The PDK used here is IHP SG13G2 with a modified .lib file: the timing, capacitance and power values were changed, while the .lef, .gds and wire RC files are unchanged. All results below are for the modified .lib, and differ from what the original PDK gives.

**src/rtl/pipe_ctrl.sv**
```systemverilog
// Pipeline control for a five-stage pipe.
// Turns hazard, branch, memory-stall and halt requests into per-register
// write enables, FD flush and DX bubble strobes. Also keeps two saturating
// statistics counters: stall cycles, and flush cycles spent squashing fetches.
module pipe_ctrl #(
  parameter int CTRL_LAT = 2,
  parameter int CNT_W    = 16
) (
  input  logic             clk,
  input  logic             rst,
  input  logic             hazard_nop,
  input  logic             branch_or_jump,
  input  logic             imem_stall,
  input  logic             dmem_stall,
  input  logic             halt_in,
  output logic             pc_we,
  output logic             fd_we,
  output logic             dx_we,
  output logic             xm_we,
  output logic             mw_we,
  output logic             fd_flush,
  output logic             dx_bubble,
  output logic             halted,
  output logic [CNT_W-1:0] stall_cnt,
  output logic [CNT_W-1:0] flush_cnt
);

  typedef enum logic [1:0] {RUN, CTRL, HALT} state_t;

  localparam logic [2:0] LAT = 3'(CTRL_LAT);

  state_t     state, state_nxt;
  logic [2:0] ctrl_left, ctrl_left_nxt;

  // Increment that sticks at all-ones instead of wrapping.
  function automatic logic [CNT_W-1:0] sat_inc(input logic [CNT_W-1:0] c,
                                               input logic             en);
    if (en && (c != {CNT_W{1'b1}})) return c + CNT_W'(1);
    return c;
  endfunction

  // State register and squash countdown.
  always_ff @(posedge clk) begin
    if (rst) begin
      state     <= RUN;
      ctrl_left <= 3'd0;
    end else begin
      state     <= state_nxt;
      ctrl_left <= ctrl_left_nxt;
    end
  end

  // Next-state and output decode, highest-priority request first.
  always_comb begin
    pc_we         = 1'b1;
    fd_we         = 1'b1;
    dx_we         = 1'b1;
    xm_we         = 1'b1;
    mw_we         = 1'b1;
    fd_flush      = 1'b0;
    dx_bubble     = 1'b0;
    halted        = 1'b0;
    state_nxt     = state;
    ctrl_left_nxt = ctrl_left;
    if (rst) begin
      // Hold every register and present NOPs while reset is asserted.
      {pc_we, fd_we, dx_we, xm_we, mw_we} = 5'b00000;
      fd_flush  = 1'b1;
      dx_bubble = 1'b1;
    end else if (state == HALT) begin
      {pc_we, fd_we, dx_we, xm_we, mw_we} = 5'b00000;
      halted = 1'b1;
    end else if (dmem_stall) begin
      // Whole pipe frozen; state and countdown hold.
      {pc_we, fd_we, dx_we, xm_we, mw_we} = 5'b00000;
    end else if (halt_in) begin
      // Let the HALT retire through MW, freeze everything upstream.
      {pc_we, fd_we, dx_we, xm_we} = 4'b0000;
      state_nxt = HALT;
    end else if (state == CTRL) begin
      // Squash window: fetched words are replaced by NOPs; hazard and
      // branch requests cannot come from squashed slots.
      fd_flush      = 1'b1;
      pc_we         = ~imem_stall;
      ctrl_left_nxt = ctrl_left - 3'd1;
      if (ctrl_left <= 3'd1) begin
        state_nxt     = RUN;
        ctrl_left_nxt = 3'd0;
      end
    end else if (hazard_nop) begin
      pc_we     = 1'b0;
      fd_we     = 1'b0;
      dx_bubble = 1'b1;
    end else if (branch_or_jump) begin
      state_nxt     = CTRL;
      ctrl_left_nxt = LAT;
    end else if (imem_stall) begin
      pc_we    = 1'b0;
      fd_flush = 1'b1;
    end
  end

  // Statistics counters.
  always_ff @(posedge clk) begin
    if (rst) begin
      stall_cnt <= '0;
      flush_cnt <= '0;
    end else begin
      stall_cnt <= sat_inc(stall_cnt, (state != HALT) && !pc_we);
      flush_cnt <= sat_inc(flush_cnt, (state == CTRL) && fd_flush);
    end
  end

endmodule
```
**config.mk**
```make
export PLATFORM = ihp-sg13g2
export DESIGN_NAME = pipe_ctrl
export DESIGN_NICKNAME = d
export VERILOG_FILES = /design/src/rtl/pipe_ctrl.sv
export SDC_FILE = /design/constraint.sdc
export NUM_CORES = 1
export LEC_CHECK = 0
export BUFFER_PORTS_ARGS = -buffer_cell sg13g2_buf_2
export CORE_MARGIN = 22
export CORE_UTILIZATION = 25
export DETAILED_ROUTE_END_ITERATION = 10
export LIB_FILES = /design/modified/sg13g2_stdcell_typ_1p20V_25C.lib
export PLACE_DENSITY_LB_ADDON = 0.12
export REMOVE_ABC_BUFFERS = 1
export SYNTH_ARGS = -nofsm -noshare
export SYNTH_HDL_FRONTEND = slang
export SYNTH_SLANG_ARGS = --single-unit
```
**constraint.sdc**
```tcl
create_clock -name clk -period 2.25 [get_ports clk]
set_input_delay 0 -clock clk [delete_from_list [all_inputs] [get_ports clk]]
set_output_delay 0 -clock clk [all_outputs]
set_load 0.05 [all_outputs]
```
**ihp-sg13g2_excerpts/config.mk**
```make
# Some lines of ihp-sg13g2/config.mk
# A value set with ?= is a default, which the design's own settings replace.
export DONT_USE_CELLS += \
sg13g2_lgcp_1 \
sg13g2_sighold \
sg13g2_slgcp_1 \
sg13g2_dfrbp_2
export IO_PLACER_V ?= Metal2
export IO_PLACER_H ?= Metal3
export CORE_MARGIN ?= 17.5
export PLACE_DENSITY ?= 0.65
export MIN_ROUTING_LAYER    ?= Metal2
export MAX_ROUTING_LAYER    ?= Metal5
```
**ihp-sg13g2_excerpts/tech.lef**
```lef
# Some lines of ihp-sg13g2/lef/sg13g2_tech.lef
LAYER Metal2
  TYPE ROUTING ;
  DIRECTION VERTICAL ;
  PITCH 0.48 ;
  WIDTH 0.20 ;
END Metal2
LAYER Metal3
  TYPE ROUTING ;
  DIRECTION HORIZONTAL ;
  PITCH 0.42 ;
  WIDTH 0.20 ;
END Metal3
LAYER Metal4
  TYPE ROUTING ;
  DIRECTION VERTICAL ;
  PITCH 0.48 ;
  WIDTH 0.20 ;
END Metal4
LAYER Metal5
  TYPE ROUTING ;
  DIRECTION HORIZONTAL ;
  PITCH 0.42 ;
  WIDTH 0.20 ;
END Metal5
# Some lines of ihp-sg13g2/lef/sg13g2_stdcell.lef
SITE CoreSite
  CLASS CORE ;
  SIZE 0.48 BY 3.78 ;
END CoreSite
```
**ihp-sg13g2_excerpts/setRC.tcl**
```tcl
# Some lines of ihp-sg13g2/setRC.tcl
# kohm/um and pF/um, for estimates until the routed wires are extracted.
set_layer_rc -layer Metal2 -resistance 2.53519E-03 -capacitance 1.69121E-04
set_layer_rc -layer Metal3 -resistance 1.54329E-03 -capacitance 1.82832E-04
set_layer_rc -layer Metal4 -resistance 6.31424E-04 -capacitance 1.66454E-04
set_layer_rc -layer Metal5 -resistance 6.84051E-04 -capacitance 8.57431E-05
set_wire_rc -signal -resistance 2.07259E-03 -capacitance 1.73072E-04
set_wire_rc -clock -resistance 2.48603E-03 -capacitance 1.44812E-04
```
**ihp-sg13g2_excerpts/modified/cells.lib**
```liberty
/* Modified .lib (not the original IHP SG13G2 values) */
/* Excerpt of the modified library that the flow read. It holds, for a selection of cell families,
   the type with the most instances after synthesis of run 1. Some cells of the worst setup path
   after layout of run 1 are included. Delay tables are given for some arcs of that path, cut to the
   rows and columns near its slews and loads. Where several tables fit an arc's edges, the slowest
   sets its delay; tables that set no delay on this path are left out. Further tables are examples,
   with their first few index points only. Everything else is left out. */
/* /design/modified/sg13g2_stdcell_typ_1p20V_25C.lib (modified) */
library (sg13g2_stdcell_typ_1p20V_25C) {
  delay_model : table_lookup;
  capacitive_load_unit (1,pf);
  leakage_power_unit : "1pW";
  time_unit : "1ns";
  voltage_unit : "1V";
  nom_voltage : 1.2;
  power_lut_template (POWER_7x7ds1) {
    variable_1 : input_transition_time;
    variable_2 : total_output_net_capacitance;
  }
  lu_table_template (TIMING_DELAY_7x7ds1) {
    variable_1 : input_net_transition;
    variable_2 : total_output_net_capacitance;
  }
  power_lut_template (passive_POWER_7x1ds1) {
    variable_1 : input_transition_time;
  }
  cell (sg13g2_a21oi_1) {
    area : 9.072;
    cell_leakage_power : 84.713;
    pin (Y) {
      direction : "output";
      function : "!((A1*A2)+B1)";
      max_capacitance : 0.3;
      timing () {
        related_pin : "B1";
        timing_sense : negative_unate;
        timing_type : combinational;
        when : "(A1 * !A2)";
        cell_fall (TIMING_DELAY_7x7ds1) {
          index_1 ("0.0186, 0.0966");
          index_2 ("0.001, 0.0234, 0.039");
          values ( \
            "0.0151375, 0.0505601, 0.0741744", \
            "0.029953, 0.0819556, 0.107632" \
          );
        }
      }
    }
    pin (A1) {
      direction : "input";
      capacitance : 0.0037674;
    }
    pin (A2) {
      direction : "input";
      capacitance : 0.00381186;
    }
    pin (B1) {
      direction : "input";
      capacitance : 0.00359786;
    }
  }
  cell (sg13g2_and4_1) {
    area : 14.5152;
    cell_leakage_power : 164.062;
    pin (X) {
      direction : "output";
      function : "(A*B*C*D)";
      max_capacitance : 0.3;
      timing () {
        related_pin : "A";
        timing_sense : positive_unate;
        timing_type : combinational;
        cell_rise (TIMING_DELAY_7x7ds1) {
          index_1 ("0.0186, 0.0966, 0.174");
          index_2 ("0.001, 0.0234, 0.039");
          values ( \
            "0.10468, 0.180918, 0.222841", \
            "0.132351, 0.20922, 0.251068", \
            "0.154951, 0.232663, 0.27479" \
          );
        }
      }
    }
    pin (A) {
      direction : "input";
      capacitance : 0.00213279;
    }
    pin (B) {
      direction : "input";
      capacitance : 0.00224621;
    }
    pin (C) {
      direction : "input";
      capacitance : 0.00224207;
    }
    pin (D) {
      direction : "input";
      capacitance : 0.00224924;
    }
  }
  cell (sg13g2_buf_1) {
    area : 7.2576;
    cell_leakage_power : 110.317;
    pin (X) {
      direction : "output";
      function : "A";
      max_capacitance : 0.3;
      timing () {
        related_pin : "A";
        timing_sense : positive_unate;
        timing_type : combinational;
        cell_rise (TIMING_DELAY_7x7ds1) {
          index_1 ("0.0186, 0.0966, 0.174");
          index_2 ("0.0234, 0.039");
          values ( \
            "0.152216, 0.209736", \
            "0.196981, 0.254595", \
            "0.225428, 0.282933" \
          );
        }
      }
    }
    pin (A) {
      direction : "input";
      capacitance : 0.00235393;
    }
  }
  cell (sg13g2_dfrbpq_1) {
    area : 48.9888;
    cell_leakage_power : 536.042;
    pin (Q) {
      direction : "output";
      function : "IQ";
      max_capacitance : 0.3;
      timing () {
        related_pin : "CLK";
        timing_sense : non_unate;
        timing_type : rising_edge;
        cell_rise (TIMING_DELAY_7x7ds1) {
          index_1 ("0.0186, 0.0966, 0.174");
          index_2 ("0.001, 0.0234");
          values ( \
            "0.139118, 0.197185", \
            "0.172556, 0.231135", \
            "0.195401, 0.253873" \
          );
        }
      }
    }
    pin (CLK) {
      direction : "input";
      capacitance : 0.00240962;
      internal_power () {
        rise_power (passive_POWER_7x1ds1) {
          index_1 ("0.0186, 0.0966, 0.174");
          values ( \
            "0.0141399, 0.0136454, 0.0136792" \
          );
        }
      }
    }
    pin (D) {
      direction : "input";
      capacitance : 0.00123507;
    }
    pin (RESET_B) {
      direction : "input";
      capacitance : 0.00442539;
    }
    ff (IQ,IQN) {
      clear : "RESET_B'";
      clocked_on : "CLK";
      next_state : "D";
    }
  }
  cell (sg13g2_inv_1) {
    area : 5.4432;
    cell_leakage_power : 39.062;
    pin (Y) {
      direction : "output";
      function : "!(A)";
      max_capacitance : 0.3;
      timing () {
        related_pin : "A";
        timing_sense : negative_unate;
        timing_type : combinational;
        cell_rise (TIMING_DELAY_7x7ds1) {
          index_1 ("0.0186, 0.0966");
          index_2 ("0.001, 0.0234");
          values ( \
            "0.0141896, 0.0585789", \
            "0.027485, 0.0878915" \
          );
        }
      }
    }
    pin (A) {
      direction : "input";
      capacitance : 0.00329757;
    }
  }
  cell (sg13g2_mux2_1) {
    area : 18.144;
    cell_leakage_power : 251.266;
    pin (X) {
      direction : "output";
      function : "(!S*A0)+(S*A1)";
      max_capacitance : 0.3;
      timing () {
        related_pin : "S";
        timing_sense : negative_unate;
        timing_type : combinational;
        when : "(A0 * !A1)";
        cell_fall (TIMING_DELAY_7x7ds1) {
          index_1 ("0.0966, 0.174");
          index_2 ("0.001, 0.0234");
          values ( \
            "0.139314, 0.192778", \
            "0.156545, 0.209914" \
          );
        }
      }
      internal_power () {
        related_pin : "S";
        rise_power (POWER_7x7ds1) {
          index_1 ("0.0186, 0.0966");
          index_2 ("0.001, 0.0234");
          values ( \
            "0.0127982, 0.0133349", \
            "0.0126695, 0.0131789" \
          );
        }
      }
    }
    pin (A0) {
      direction : "input";
      capacitance : 0.00239127;
    }
    pin (A1) {
      direction : "input";
      capacitance : 0.00248076;
    }
    pin (S) {
      direction : "input";
      capacitance : 0.00434327;
    }
  }
  cell (sg13g2_nand2_1) {
    area : 7.2576;
    cell_leakage_power : 47.1224;
    pin (Y) {
      direction : "output";
      function : "!(A*B)";
      max_capacitance : 0.3;
      timing () {
        related_pin : "A";
        timing_sense : negative_unate;
        timing_type : combinational;
        cell_rise (TIMING_DELAY_7x7ds1) {
          index_1 ("0.0186, 0.0966");
          index_2 ("0.001, 0.0234");
          values ( \
            "0.0286247, 0.109444", \
            "0.0550691, 0.163186" \
          );
        }
      }
    }
    pin (A) {
      direction : "input";
      capacitance : 0.00357855;
    }
    pin (B) {
      direction : "input";
      capacitance : 0.00369287;
    }
  }
  cell (sg13g2_nor2_1) {
    area : 7.2576;
    cell_leakage_power : 59.7049;
    pin (Y) {
      direction : "output";
      function : "!(A+B)";
      max_capacitance : 0.3;
      internal_power () {
        related_pin : "B";
        rise_power (POWER_7x7ds1) {
          index_1 ("0.0186, 0.0966");
          index_2 ("0.001, 0.0234");
          values ( \
            "0.00322055, 0.00382292", \
            "0.00310027, 0.00345773" \
          );
        }
      }
    }
    pin (A) {
      direction : "input";
      capacitance : 0.00334475;
    }
    pin (B) {
      direction : "input";
      capacitance : 0.00321097;
    }
  }
  cell (sg13g2_nor4_1) {
    area : 10.8864;
    pin (Y) {
      direction : "output";
      function : "!(A+B+C+D)";
      max_capacitance : 0.3;
      timing () {
        related_pin : "B";
        timing_sense : negative_unate;
        timing_type : combinational;
        cell_rise (TIMING_DELAY_7x7ds1) {
          index_1 ("0.0966, 0.174, 0.3294");
          index_2 ("0.001, 0.0234");
          values ( \
            "0.11563, 0.343491", \
            "0.129876, 0.361344", \
            "0.149971, 0.395426" \
          );
        }
      }
    }
    pin (A) {
      direction : "input";
      capacitance : 0.00328543;
    }
    pin (B) {
      direction : "input";
      capacitance : 0.0033033;
    }
    pin (C) {
      direction : "input";
      capacitance : 0.00326956;
    }
    pin (D) {
      direction : "input";
      capacitance : 0.00311585;
    }
  }
  cell (sg13g2_o21ai_1) {
    area : 9.072;
    cell_leakage_power : 108.91;
    pin (Y) {
      direction : "output";
      function : "!((A1+A2)*B1)";
      max_capacitance : 0.3;
      timing () {
        related_pin : "A1";
        timing_sense : negative_unate;
        timing_type : combinational;
        cell_rise (TIMING_DELAY_7x7ds1) {
          index_1 ("0.0186, 0.0966, 0.174");
          index_2 ("0.001, 0.0234, 0.039");
          values ( \
            "0.062831, 0.210209, 0.311125", \
            "0.0896274, 0.24067, 0.341852", \
            "0.107051, 0.266739, 0.368291" \
          );
        }
      }
    }
    pin (A1) {
      direction : "input";
      capacitance : 0.00330412;
    }
    pin (A2) {
      direction : "input";
      capacitance : 0.00327379;
    }
    pin (B1) {
      direction : "input";
      capacitance : 0.00314544;
    }
  }
  cell (sg13g2_or2_1) {
    area : 9.072;
    cell_leakage_power : 80.4265;
    pin (X) {
      direction : "output";
      function : "(A+B)";
      max_capacitance : 0.3;
    }
    pin (A) {
      direction : "input";
      capacitance : 0.00306125;
    }
    pin (B) {
      direction : "input";
      capacitance : 0.00284843;
    }
  }
  cell (sg13g2_or4_2) {
    area : 16.3296;
    pin (X) {
      direction : "output";
      function : "(A+B+C+D)";
      max_capacitance : 0.6;
      timing () {
        related_pin : "B";
        timing_sense : positive_unate;
        timing_type : combinational;
        cell_fall (TIMING_DELAY_7x7ds1) {
          index_1 ("0.0186, 0.0966, 0.174");
          index_2 ("0.001, 0.0468");
          values ( \
            "0.174577, 0.255756", \
            "0.195008, 0.276135", \
            "0.211112, 0.292467" \
          );
        }
      }
    }
    pin (A) {
      direction : "input";
      capacitance : 0.00318422;
    }
    pin (B) {
      direction : "input";
      capacitance : 0.00309396;
    }
    pin (C) {
      direction : "input";
      capacitance : 0.00305474;
    }
    pin (D) {
      direction : "input";
      capacitance : 0.00294879;
    }
  }
  cell (sg13g2_tiehi) {
    area : 7.2576;
    cell_leakage_power : 53.4208;
    pin (L_HI) {
      direction : "output";
      function : "1";
    }
  }
  cell (sg13g2_xnor2_1) {
    area : 14.5152;
    cell_leakage_power : 103.227;
    pin (Y) {
      direction : "output";
      function : "!(A^B)";
      max_capacitance : 0.3;
      timing () {
        related_pin : "A";
        timing_sense : non_unate;
        timing_type : combinational;
        cell_rise (TIMING_DELAY_7x7ds1) {
          index_1 ("0.0186, 0.0966, 0.174");
          index_2 ("0.001, 0.0234, 0.039");
          values ( \
            "0.0614676, 0.210649, 0.312272", \
            "0.0925897, 0.246999, 0.349033", \
            "0.111923, 0.278395, 0.381311" \
          );
        }
      }
    }
    pin (A) {
      direction : "input";
      capacitance : 0.00567801;
    }
    pin (B) {
      direction : "input";
      capacitance : 0.00513919;
    }
  }
}
```
# results with the modified .lib
* Use of the excerpt's cells after synthesis of run 1
** Instances and area
- dfrbpq_1 :: number 37, total area 1812.6 µm²
- nor2_1 :: number 37, total area 268.5 µm²
- nor4_1 :: number 18, total area 196.0 µm²
- nand2_1 :: number 17, total area 123.4 µm²
- inv_1 :: number 14, total area 76.2 µm²
- mux2_1 :: number 13, total area 235.9 µm²
- a21oi_1 :: number 13, total area 117.9 µm²
- xnor2_1 :: number 9, total area 130.6 µm²
- o21ai_1 :: number 9, total area 81.6 µm²
- buf_1 :: number 7, total area 50.8 µm²
- and4_1 :: number 3, total area 43.5 µm²
- or2_1 :: number 2, total area 18.1 µm²
- or4_2 :: number 1, total area 16.3 µm²
- tiehi :: number 1, total area 7.3 µm²
- types not in the excerpt (21) :: number 73, total area 812.8 µm²
- all cells :: number 254, total area 3991.6 µm²

* Worst setup path after layout of run 1, arc by arc
Extracted parasitics: loads include the wires, and delays are computed at the effective capacitance, not at the whole load.
** Launch
- Path kind :: input to register
- Arrival at the input port :: 0.0000 ns
** Arc by arc
- dlygate4sd3_1 :: timing arc A -> X, edge in and out rise -> rise, wire delay to the input 0.0000 ns, input transition 0.0000 ns, fanout 1, load 0.0040 pF, cell delay 0.4563 ns, arrival at the output 0.4563 ns
- buf_2 :: timing arc A -> X, edge in and out rise -> rise, wire delay to the input 0.0000 ns, input transition 0.0500 ns, fanout 8, load 0.0465 pF, cell delay 0.1852 ns, arrival at the output 0.6415 ns
- buf_1 :: timing arc A -> X, edge in and out rise -> rise, wire delay to the input 0.0023 ns, input transition 0.1345 ns, fanout 5, load 0.0240 pF, cell delay 0.2128 ns, arrival at the output 0.8567 ns
- or4_1 :: timing arc D -> X, edge in and out rise -> rise, wire delay to the input 0.0002 ns, input transition 0.1377 ns, fanout 1, load 0.0043 pF, cell delay 0.0900 ns, arrival at the output 0.9470 ns
- a21oi_1 :: timing arc B1 -> Y, edge in and out rise -> fall, wire delay to the input 0.0000 ns, input transition 0.0246 ns, fanout 2, load 0.0149 pF, cell delay 0.0389 ns, arrival at the output 0.9859 ns
- or4_2 :: timing arc B -> X, edge in and out fall -> fall, wire delay to the input 0.0002 ns, input transition 0.0729 ns, fanout 5, load 0.0249 pF, cell delay 0.2310 ns, arrival at the output 1.2170 ns
- buf_1 :: timing arc A -> X, edge in and out fall -> fall, wire delay to the input 0.0005 ns, input transition 0.0677 ns, fanout 8, load 0.0383 pF, cell delay 0.2144 ns, arrival at the output 1.4319 ns
- nor4_1 :: timing arc B -> Y, edge in and out fall -> rise, wire delay to the input 0.0005 ns, input transition 0.1632 ns, fanout 1, load 0.0066 pF, cell delay 0.1860 ns, arrival at the output 1.6184 ns
- mux2_1 :: timing arc S -> X, edge in and out rise -> fall, wire delay to the input 0.0001 ns, input transition 0.1476 ns, fanout 1, load 0.0017 pF, cell delay 0.1523 ns, arrival at the output 1.7708 ns
** End of the path
- Arrival time :: 1.7708 ns
- Required time :: 2.4625 ns
- Setup slack :: 0.6917 ns

# results with the modified .lib
==> results_tabular.tex, run 1 <==
\begin{tabular}{lr}
\hline
Metric & Value \\
\hline
\multicolumn{2}{l}{\textbf{Die}} \\
Chip Height & 170 µm \\
Die Footprint & 29000 µm² \\
Core region area & 15700 µm² \\
\# Taps & 0 \\
Effective utilization at floorplan & about a quarter \\
Die Width & 170 µm \\
Floorplan row count & 33 \\
Top-Level Pins & 47 \\
\multicolumn{2}{l}{\textbf{Job}} \\
Number of violations of the max-capacitance limit & 0 \\
\multicolumn{2}{l}{\textbf{Worst setup path}} \\
Worst-path fanout max & 8 \\
Critical Path Sink Type & flop \\
Arrival time of the worst setup path & 1.77 ns \\
Startpoint of the worst-slack reg-to-reg timing path & state[1]\$\_SDFFE\_PP0P\_ \\
Start point of the critical path & rst \\
Critical path type & in -> reg \\
Sort of element at the start of the critical path & input port \\
Critical path required time & between 2 and 2.5 ns \\
\multicolumn{2}{l}{\textbf{Clock network}} \\
Root buf cell & buf\_4 \\
Clock Tree Buf Depth & 2 \\
Clock insertion delay at the later pin of the skew report & 0.31 ns \\
Maximum level of the CTS H-tree & 3 \\
Number of setup buffers added after CTS & 0 \\
Post-cts sizing count & 0 \\
TritonCTS clock tree & built \\
Number of hold-repair buffers added at the cts stage & 4 \\
Clock net sink count & 37 \\
Total CTS buffers & 9 \\
Clock transition at path regs & about 0.06 ns \\
\multicolumn{2}{l}{\textbf{Global routing}} \\
Total global-route track usage & about 4.0\% \\
Largest net degree at the start of global routing & 9 \\
Initial antenna violation count & 0 \\
Vias in the first global route & slightly above 2000 \\
Grt ovf & 0 \\
First-pass GRT wire length & $\sim$13000 µm \\
\multicolumn{2}{l}{\textbf{Synth}} \\
Post-synthesis compound-gate area fraction & under 10\% \\
Combinational family with the most area after synthesis & simple AND/OR/NAND/NOR gates \\
Post-synthesis share of cell area spent on and, or, nand and nor gates & approximately a third \\
Distinct cell type count of the synthesized netlist & 35 \\
Number of synthesized register bits & 37 \\
Main area contributors after synthesis & dfrbpq\_1 (45\%), nor2\_1 (6.7\%), mux2\_1 (5.9\%) \\
Synthesized cell area & approximately 4000 µm² \\
Gate Count Post-Synth & 254 \\
Share of synthesized area spent on multiplexers & under 10\% \\
Post-synth top cells & dfrbpq\_1 (37), nor2\_1 (37), nor4\_1 (18) \\
Synthesized area per cell & around 16 µm² \\
Share of the synthesized area in the top cell type & between 40\% and 50\% \\
Proportion of synthesized chip area in sequential cells & a little under half \\
Cell type with the highest aggregate area in the netlist & dfrbpq\_1 \\
Most used flip-flop cell after synthesis & dfrbpq\_1 \\
Synthesized-area fraction occupied by xor and xnor cells & under 10\% \\
YS warnings & 1 \\
\multicolumn{2}{l}{\textbf{Timing}} \\
Headroom to the max-slew limit & between 80\% and 90\% \\
Post-layout worst setup margin & 0.692 ns \\
Final clock period utilization by the worst path & between 60\% and 70\% \\
Number of failing setup endpoints in the final timing report & 0 \\
RSZ-0062 raised after global routing & false \\
Max-fanout violation count & 0 \\
Max Slew Vio Count & 0 \\
Worst clock skew & $\sim$0.0065 ns \\
Upper clock frequency limit & roughly 640 MHz \\
Setup TNS & 0 ns \\
Actual slew at the worst max-slew pin & between 0.4 and 0.5 ns \\
Min Tclk post-route & between 1.5 and 2 ns \\
Worst hold slack across all endpoints & approximately 0.069 ns \\
Final hold vios & 0 \\
\multicolumn{2}{l}{\textbf{Route}} \\
Detailed-route via count & approximately 1900 \\
Routed Wire Length & around 8000 µm \\
Number of routed nets with antenna violations & 0 \\
TritonRoute pass-1 iters & 4 \\
Initial drt markers & 77 \\
Residual DRC count & 0 \\
Detail-routed net length per standard cell & between 20 and 25 µm \\
Number of vias per cell & around 5.4 \\
\multicolumn{2}{l}{\textbf{Layout}} \\
Diode insertion count for antenna repair & 0 \\
Synth-to-layout area growth & 21.1\% \\
Design area & $\sim$4800 µm² \\
Final layout net count & $\sim$360 \\
\# fillers & between 1000 and 1500 \\
Fraction of layout instances using a drive strength above 1 & between 10\% and 20\% \\
\multicolumn{2}{l}{\textbf{Placement}} \\
Gp weighted congestion & 0.497 \\
Standard cell area after detailed placement & around 4600 µm² \\
DP HPWL & around 6400 µm \\
IO Port Bufs & 46 \\
Worst setup slack after placement & 0.718 ns \\
\multicolumn{2}{l}{\textbf{Pwr}} \\
Peak VDD IR & between 5 and 6 mV \\
Static leakage & 637 nW \\
Power density of the placed cells & approximately 350 nW/µm² \\
\multicolumn{2}{l}{\textbf{Min path}} \\
Hold\_sp & branch\_or\_jump \\
Path type of the worst min-delay path & in -> reg \\
\multicolumn{2}{l}{\textbf{Status}} \\
Outcome & finished clean \\
\hline
\end{tabular}
==> state kept, by name, summed over array words and instances, names as in the netlist <==
| name | count |
|---|---|
| flush_cnt | 16 |
| stall_cnt | 16 |
| ctrl_left | 3 |
| state | 2 |
==> stage by stage <==
stage | power, W | cells | util (%)
2_1_floorplan | 0.00123 | 277 | -
3_3_place_gp | 0.00128 | 336 | 29.3
3_5_place_dp | 0.00128 | 336 | 29.3
4_1_cts | 0.00170 | 352 | 30.7
5_1_grt | 0.00173 | 352 | 30.7
6_report | 0.00168 | 352 | 30.7
==> worst paths after layout <==
| path | slack, ns | cells past startpoint | to |
|---|---|---|---|
| setup / recovery | 0.69 | 9 | stall_cnt[6]$_SDFFE_PP0P_ |
| hold / removal | 0.07 | 5 | state[0]$_SDFFE_PP0P_ |
| setup reg to reg | 0.70 | 7 | stall_cnt[6]$_SDFFE_PP0P_ |
| hold reg to reg | 0.27 | 2 | flush_cnt[3]$_SDFFE_PP0P_ |
==> cell usage in the layout (no fill, tap or decap), types with 2 or more instances in the layout <==
cell type       n
o21ai_1         9
inv_1          14
nor2b_1        12
a22oi_1         2
buf_4           9
buf_2          49
nand4_1         7
and2_1          3
xnor2_1         9
nand2_1        17
buf_1          13
nor3_1         17
tiehi          37
mux2_1         13
and3_1          3
or2_1           2
nor2_1         37
nand3b_1        2
dlygate4sd3_1   4
a21o_1          4
nor4_1         18
dfrbpq_1       37
and4_1          3
a21oi_1        13
nand3_1         8
==> layout make-up <==
cell class,count,area (µm²),share of cell area [%]
tie cells,37,269,5.56
clock buffers,12,158,3.27
repair buffers,63,577,11.9
flip-flops and latches,37,1810,37.5
multi-input cells,189,1940,40.2
inverters,14,76.2,1.58
==> layer usage <==
layer | routed length (µm) | track usage, % | up-vias
Metal2 | 4470 | 10.1 | 820
Metal5 | 0 | 0 | -
Metal1 | - | - | 1075
Metal4 | 58 | 0 | 0
Metal3 | 3570 | 6.44 | 14
==> critical path, cell delays in order <==
cell and delay, ns:
dlygate4sd3_1 0.46, buf_2 0.19, buf_1 0.21, or4_1 0.09, a21oi_1 0.04, or4_2 0.23, buf_1 0.21, nor4_1 0.19
mux2_1 0.15
==> power breakdown <==
part           switching [W]  internal [W]
clock network       0.000146      0.000268
registers         0.00000612       0.00114
logic              0.0000664     0.0000485
==> logic make-up after synthesis <==
group | after synthesis
AND/OR/NAND/NOR | 138
flip-flops | 37
AO/OA/AOI/OAI | 29
buffers and inverters | 27
multiplexers | 13
XOR/XNOR | 9
other | 1
Note: power is estimated with default switching activity, not from simulation.
==> run 2: changes to the inputs <==
==> constraint.sdc (replaced) <==
create_clock -name clk -period 1.4 [get_ports clk]
set_input_delay 0 -clock clk [delete_from_list [all_inputs] [get_ports clk]]
set_output_delay 0 -clock clk [all_outputs]
set_load 0.05 [all_outputs]
# results with the modified .lib
==> results_tabular.tex, run 2 (synthesis gave the netlist of run 1 again) <==
\begin{tabular}{lr}
\hline
Metric & Value \\
\hline
\multicolumn{2}{l}{\textbf{Status}} \\
Outcome & finished clean \\
\multicolumn{2}{l}{\textbf{Route}} \\
Residual DRC count & 0 (unchanged) \\
Metal4 Wirelength & 97 µm (+67\%) \\
Number of vias per cell & 5.33 (-1.8\%) \\
Initial drt markers & 54 (-30\%) \\
Number of routed nets with antenna violations & 0 (unchanged) \\
Detailed-route via count & 1971 (+3.2\%) \\
Routed Metal2 length & 4520 µm (+1.2\%) \\
TritonRoute pass-1 iters & 4 (unchanged) \\
Routed Wire Length & 8250 µm (+1.9\%) \\
Metal3 wire length & 3630 µm (+1.7\%) \\
Detail-routed net length per standard cell & 22.3 µm (-3.1\%) \\
\multicolumn{2}{l}{\textbf{Die}} \\
Die Footprint & 29000 µm² (unchanged) \\
Top-Level Pins & 47 (unchanged) \\
Effective utilization at floorplan & 25.3\% (unchanged) \\
\# Taps & 0 (unchanged) \\
Core region area & 15700 µm² (unchanged) \\
Floorplan row count & 33 (unchanged) \\
Die Width & 170 µm (unchanged) \\
Chip Height & 170 µm (unchanged) \\
\multicolumn{2}{l}{\textbf{Timing}} \\
Headroom to the max-slew limit & 85.9\% (+3.5 points) \\
Post-layout worst setup margin & 0.0990 ns (-0.593 ns) \\
Worst clock skew & 0.00418 ns (-0.00232 ns) \\
RSZ-0062 raised after global routing & false \\
Setup TNS & 0 ns (unchanged) \\
Final clock period utilization by the worst path & between 90\% and 100\% \\
Max-fanout violation count & 0 (unchanged) \\
Min Tclk post-route & 1.30 ns \\
Number of failing setup endpoints in the final timing report & 0 (unchanged) \\
Max Slew Vio Count & 0 (unchanged) \\
Final hold vios & 0 (unchanged) \\
Actual slew at the worst max-slew pin & 0.354 ns (-0.0877 ns) \\
Upper clock frequency limit & just under 800 MHz \\
\multicolumn{2}{l}{\textbf{Global routing}} \\
Largest net degree at the start of global routing & 9 (unchanged) \\
Grt ovf & 0 (unchanged) \\
Vias in the first global route & 2097 (+3.2\%) \\
Total global-route track usage & 4.05\% (+0.031 points) \\
First-pass GRT wire length & 13100 µm (+1.8\%) \\
Initial antenna violation count & 0 (unchanged) \\
\multicolumn{2}{l}{\textbf{Pwr}} \\
Final Power & 0.00271 W (+61\%) \\
Peak VDD IR & 10.8 mV (+92\%) \\
Power density of the placed cells & 545 nW/µm² (+57\%) \\
Static leakage & 628 nW (-1.4\%) \\
\multicolumn{2}{l}{\textbf{Worst setup path}} \\
Arrival time of the worst setup path & 1.52 ns (-0.25 ns) \\
Startpoint of the worst-slack reg-to-reg timing path & state[1]\$\_SDFFE\_PP0P\_ \\
Critical R2R Capture & stall\_cnt[7]\$\_SDFFE\_PP0P\_ \\
Worst setup slack for register-to-register paths & 0.11 ns (-0.59 ns) \\
Cell count of the worst reg-to-reg path & 6 (-1) \\
Sort of element at the start of the critical path & input port \\
Critical path type & in -> reg \\
Worst-path fanout max & 8 (unchanged) \\
Critical Path Sink Type & flop \\
Critical path required time & 1.62 ns (-0.84 ns) \\
\multicolumn{2}{l}{\textbf{Placement}} \\
Gp weighted congestion & 0.499 (+0.36\%) \\
DP HPWL & 6610 µm (+2.5\%) \\
IO Port Bufs & 46 (unchanged) \\
Worst setup slack after placement & 0.100 ns (-0.618 ns) \\
Number of placed cells counting well taps & 352 (+4.8\%) \\
\multicolumn{2}{l}{\textbf{Layout}} \\
Most common cell after layout, fill and taps aside & buf\_2 \\
Flip-flop and latch area & 1810 µm² (unchanged) \\
Area of the multi-input gates & 1940 µm² (unchanged) \\
Count of placed standard cells in the final layout, fillers left out & 370 (+5.1\%) \\
Final layout net count & 376 (+5.0\%) \\
Fraction of layout instances using a drive strength above 1 & 18.4\% (-0.088 points) \\
Leading cell types in the layout, fill and taps excluded & buf\_2 (50), nor2\_1 (37), dfrbpq\_1 (37), tiehi (37), buf\_1 (29) \\
\# fillers & 1090 (+0.46\%) \\
Diode insertion count for antenna repair & 0 (unchanged) \\
Largest registers & flush\_cnt: 16 flops, stall\_cnt: 16 flops, ctrl\_left: 3 flops \\
Synth-to-layout area growth & 24.8\% \\
\multicolumn{2}{l}{\textbf{Min path}} \\
Endpoint of the worst hold-timing path & ctrl\_left[0]\$\_SDFFE\_PP0P\_ \\
Hold\_sp & rst \\
Path type of the worst min-delay path & in -> reg \\
Number of cells traversed by the worst hold path & 3 (-2) \\
\multicolumn{2}{l}{\textbf{Clock network}} \\
TritonCTS clock tree & built \\
Clock transition at path regs & 0.05 ns (about the same) \\
Clock Tree Buf Depth & 2 (unchanged) \\
Total CTS buffers & 9 (unchanged) \\
Maximum level of the CTS H-tree & 3 (unchanged) \\
Post-cts sizing count & 0 (unchanged) \\
Root buf cell & buf\_4 \\
Clock insertion delay at the later pin of the skew report & 0.32 ns (about the same) \\
Clock net sink count & 37 (unchanged) \\
\multicolumn{2}{l}{\textbf{Job}} \\
Number of violations of the max-capacitance limit & 0 (unchanged) \\
\hline
\end{tabular}
==> run 2: worst max path at each step <==
| stage | start | slack (ns) | cells past startpoint | to |
|---|---|---|---|---|
| after global routing | state[1]$_SDFFE_PP0P_ | 0.005 | 5 | dx_we |
| after global placement | state[1]$_SDFFE_PP0P_ | 0.08 | 6 | stall_cnt[7]$_SDFFE_PP0P_ |
| after floorplan | stall_cnt[0]$_SDFFE_PP0P_ | -0.10 | 5 | stall_cnt[1]$_SDFFE_PP0P_ |
| final | halt_in | 0.1 | 8 | stall_cnt[7]$_SDFFE_PP0P_ |
| after detailed placement | stall_cnt[1]$_SDFFE_PP0P_ | 0.10 | 6 | stall_cnt[3]$_SDFFE_PP0P_ |
| after CTS | state[1]$_SDFFE_PP0P_ | 0.08 | 5 | dx_bubble |
==> run 2: cell type report <==
type | count | share of cell area (%)
Tie cell | 37 | 5.39
Inverter | 14 | 1.53
Multi-Input combinational cell | 189 | 39.0
Timing Repair Buffer | 81 | 14.5
Clock buffer | 12 | 3.17
Sequential cell | 37 | 36.4
==> run 2: what timing repair did <==
| item | CTS | global route |
|---|---|---|
| hold buffers | 3 | 0 |
| endpoints found under the hold margin | 2 | 0 |
| endpoints found under the setup margin | 0 | 11 |
| setup buffers | 0 | 3 |
==> run 2: metal layers <==
layer	GRT usage [%]	part of all wire (%)	up-vias
Metal3	6.46	44	25
Metal1	-	-	1118
Metal4	0	1.2	0
Metal5	0	0	-
Metal2	10.2	55	828
==> run 2: critical path, stage by stage <==
cell           delay, ns
dlygate4sd3_1       0.45
buf_2               0.14
or2_1               0.15
nor4_1              0.09
or4_2               0.23
buf_8               0.14
nor4_1              0.16
mux2_1              0.15
==> run 2: power breakdown <==
part	internal, W	total, W	switching (W)
Sequential	0.00184	0.00185	0.00000794
Combinational	0.0000876	0.000197	0.000109
Clock	0.000431	0.000670	0.000239
Total	0.00236	0.00271	0.000356
==> run 2: stage by stage <==
stage	instance area [µm²]	hold WS, ns	utilization [%]
3_5_place_dp	4750	0.243	30.2
6_report	4980	0.0515	31.6
3_3_place_gp	4750	0.243	30.2
2_1_floorplan	4100	0.0420	-
4_1_cts	4960	0.0470	31.5
5_1_grt	4980	0.0409	31.6
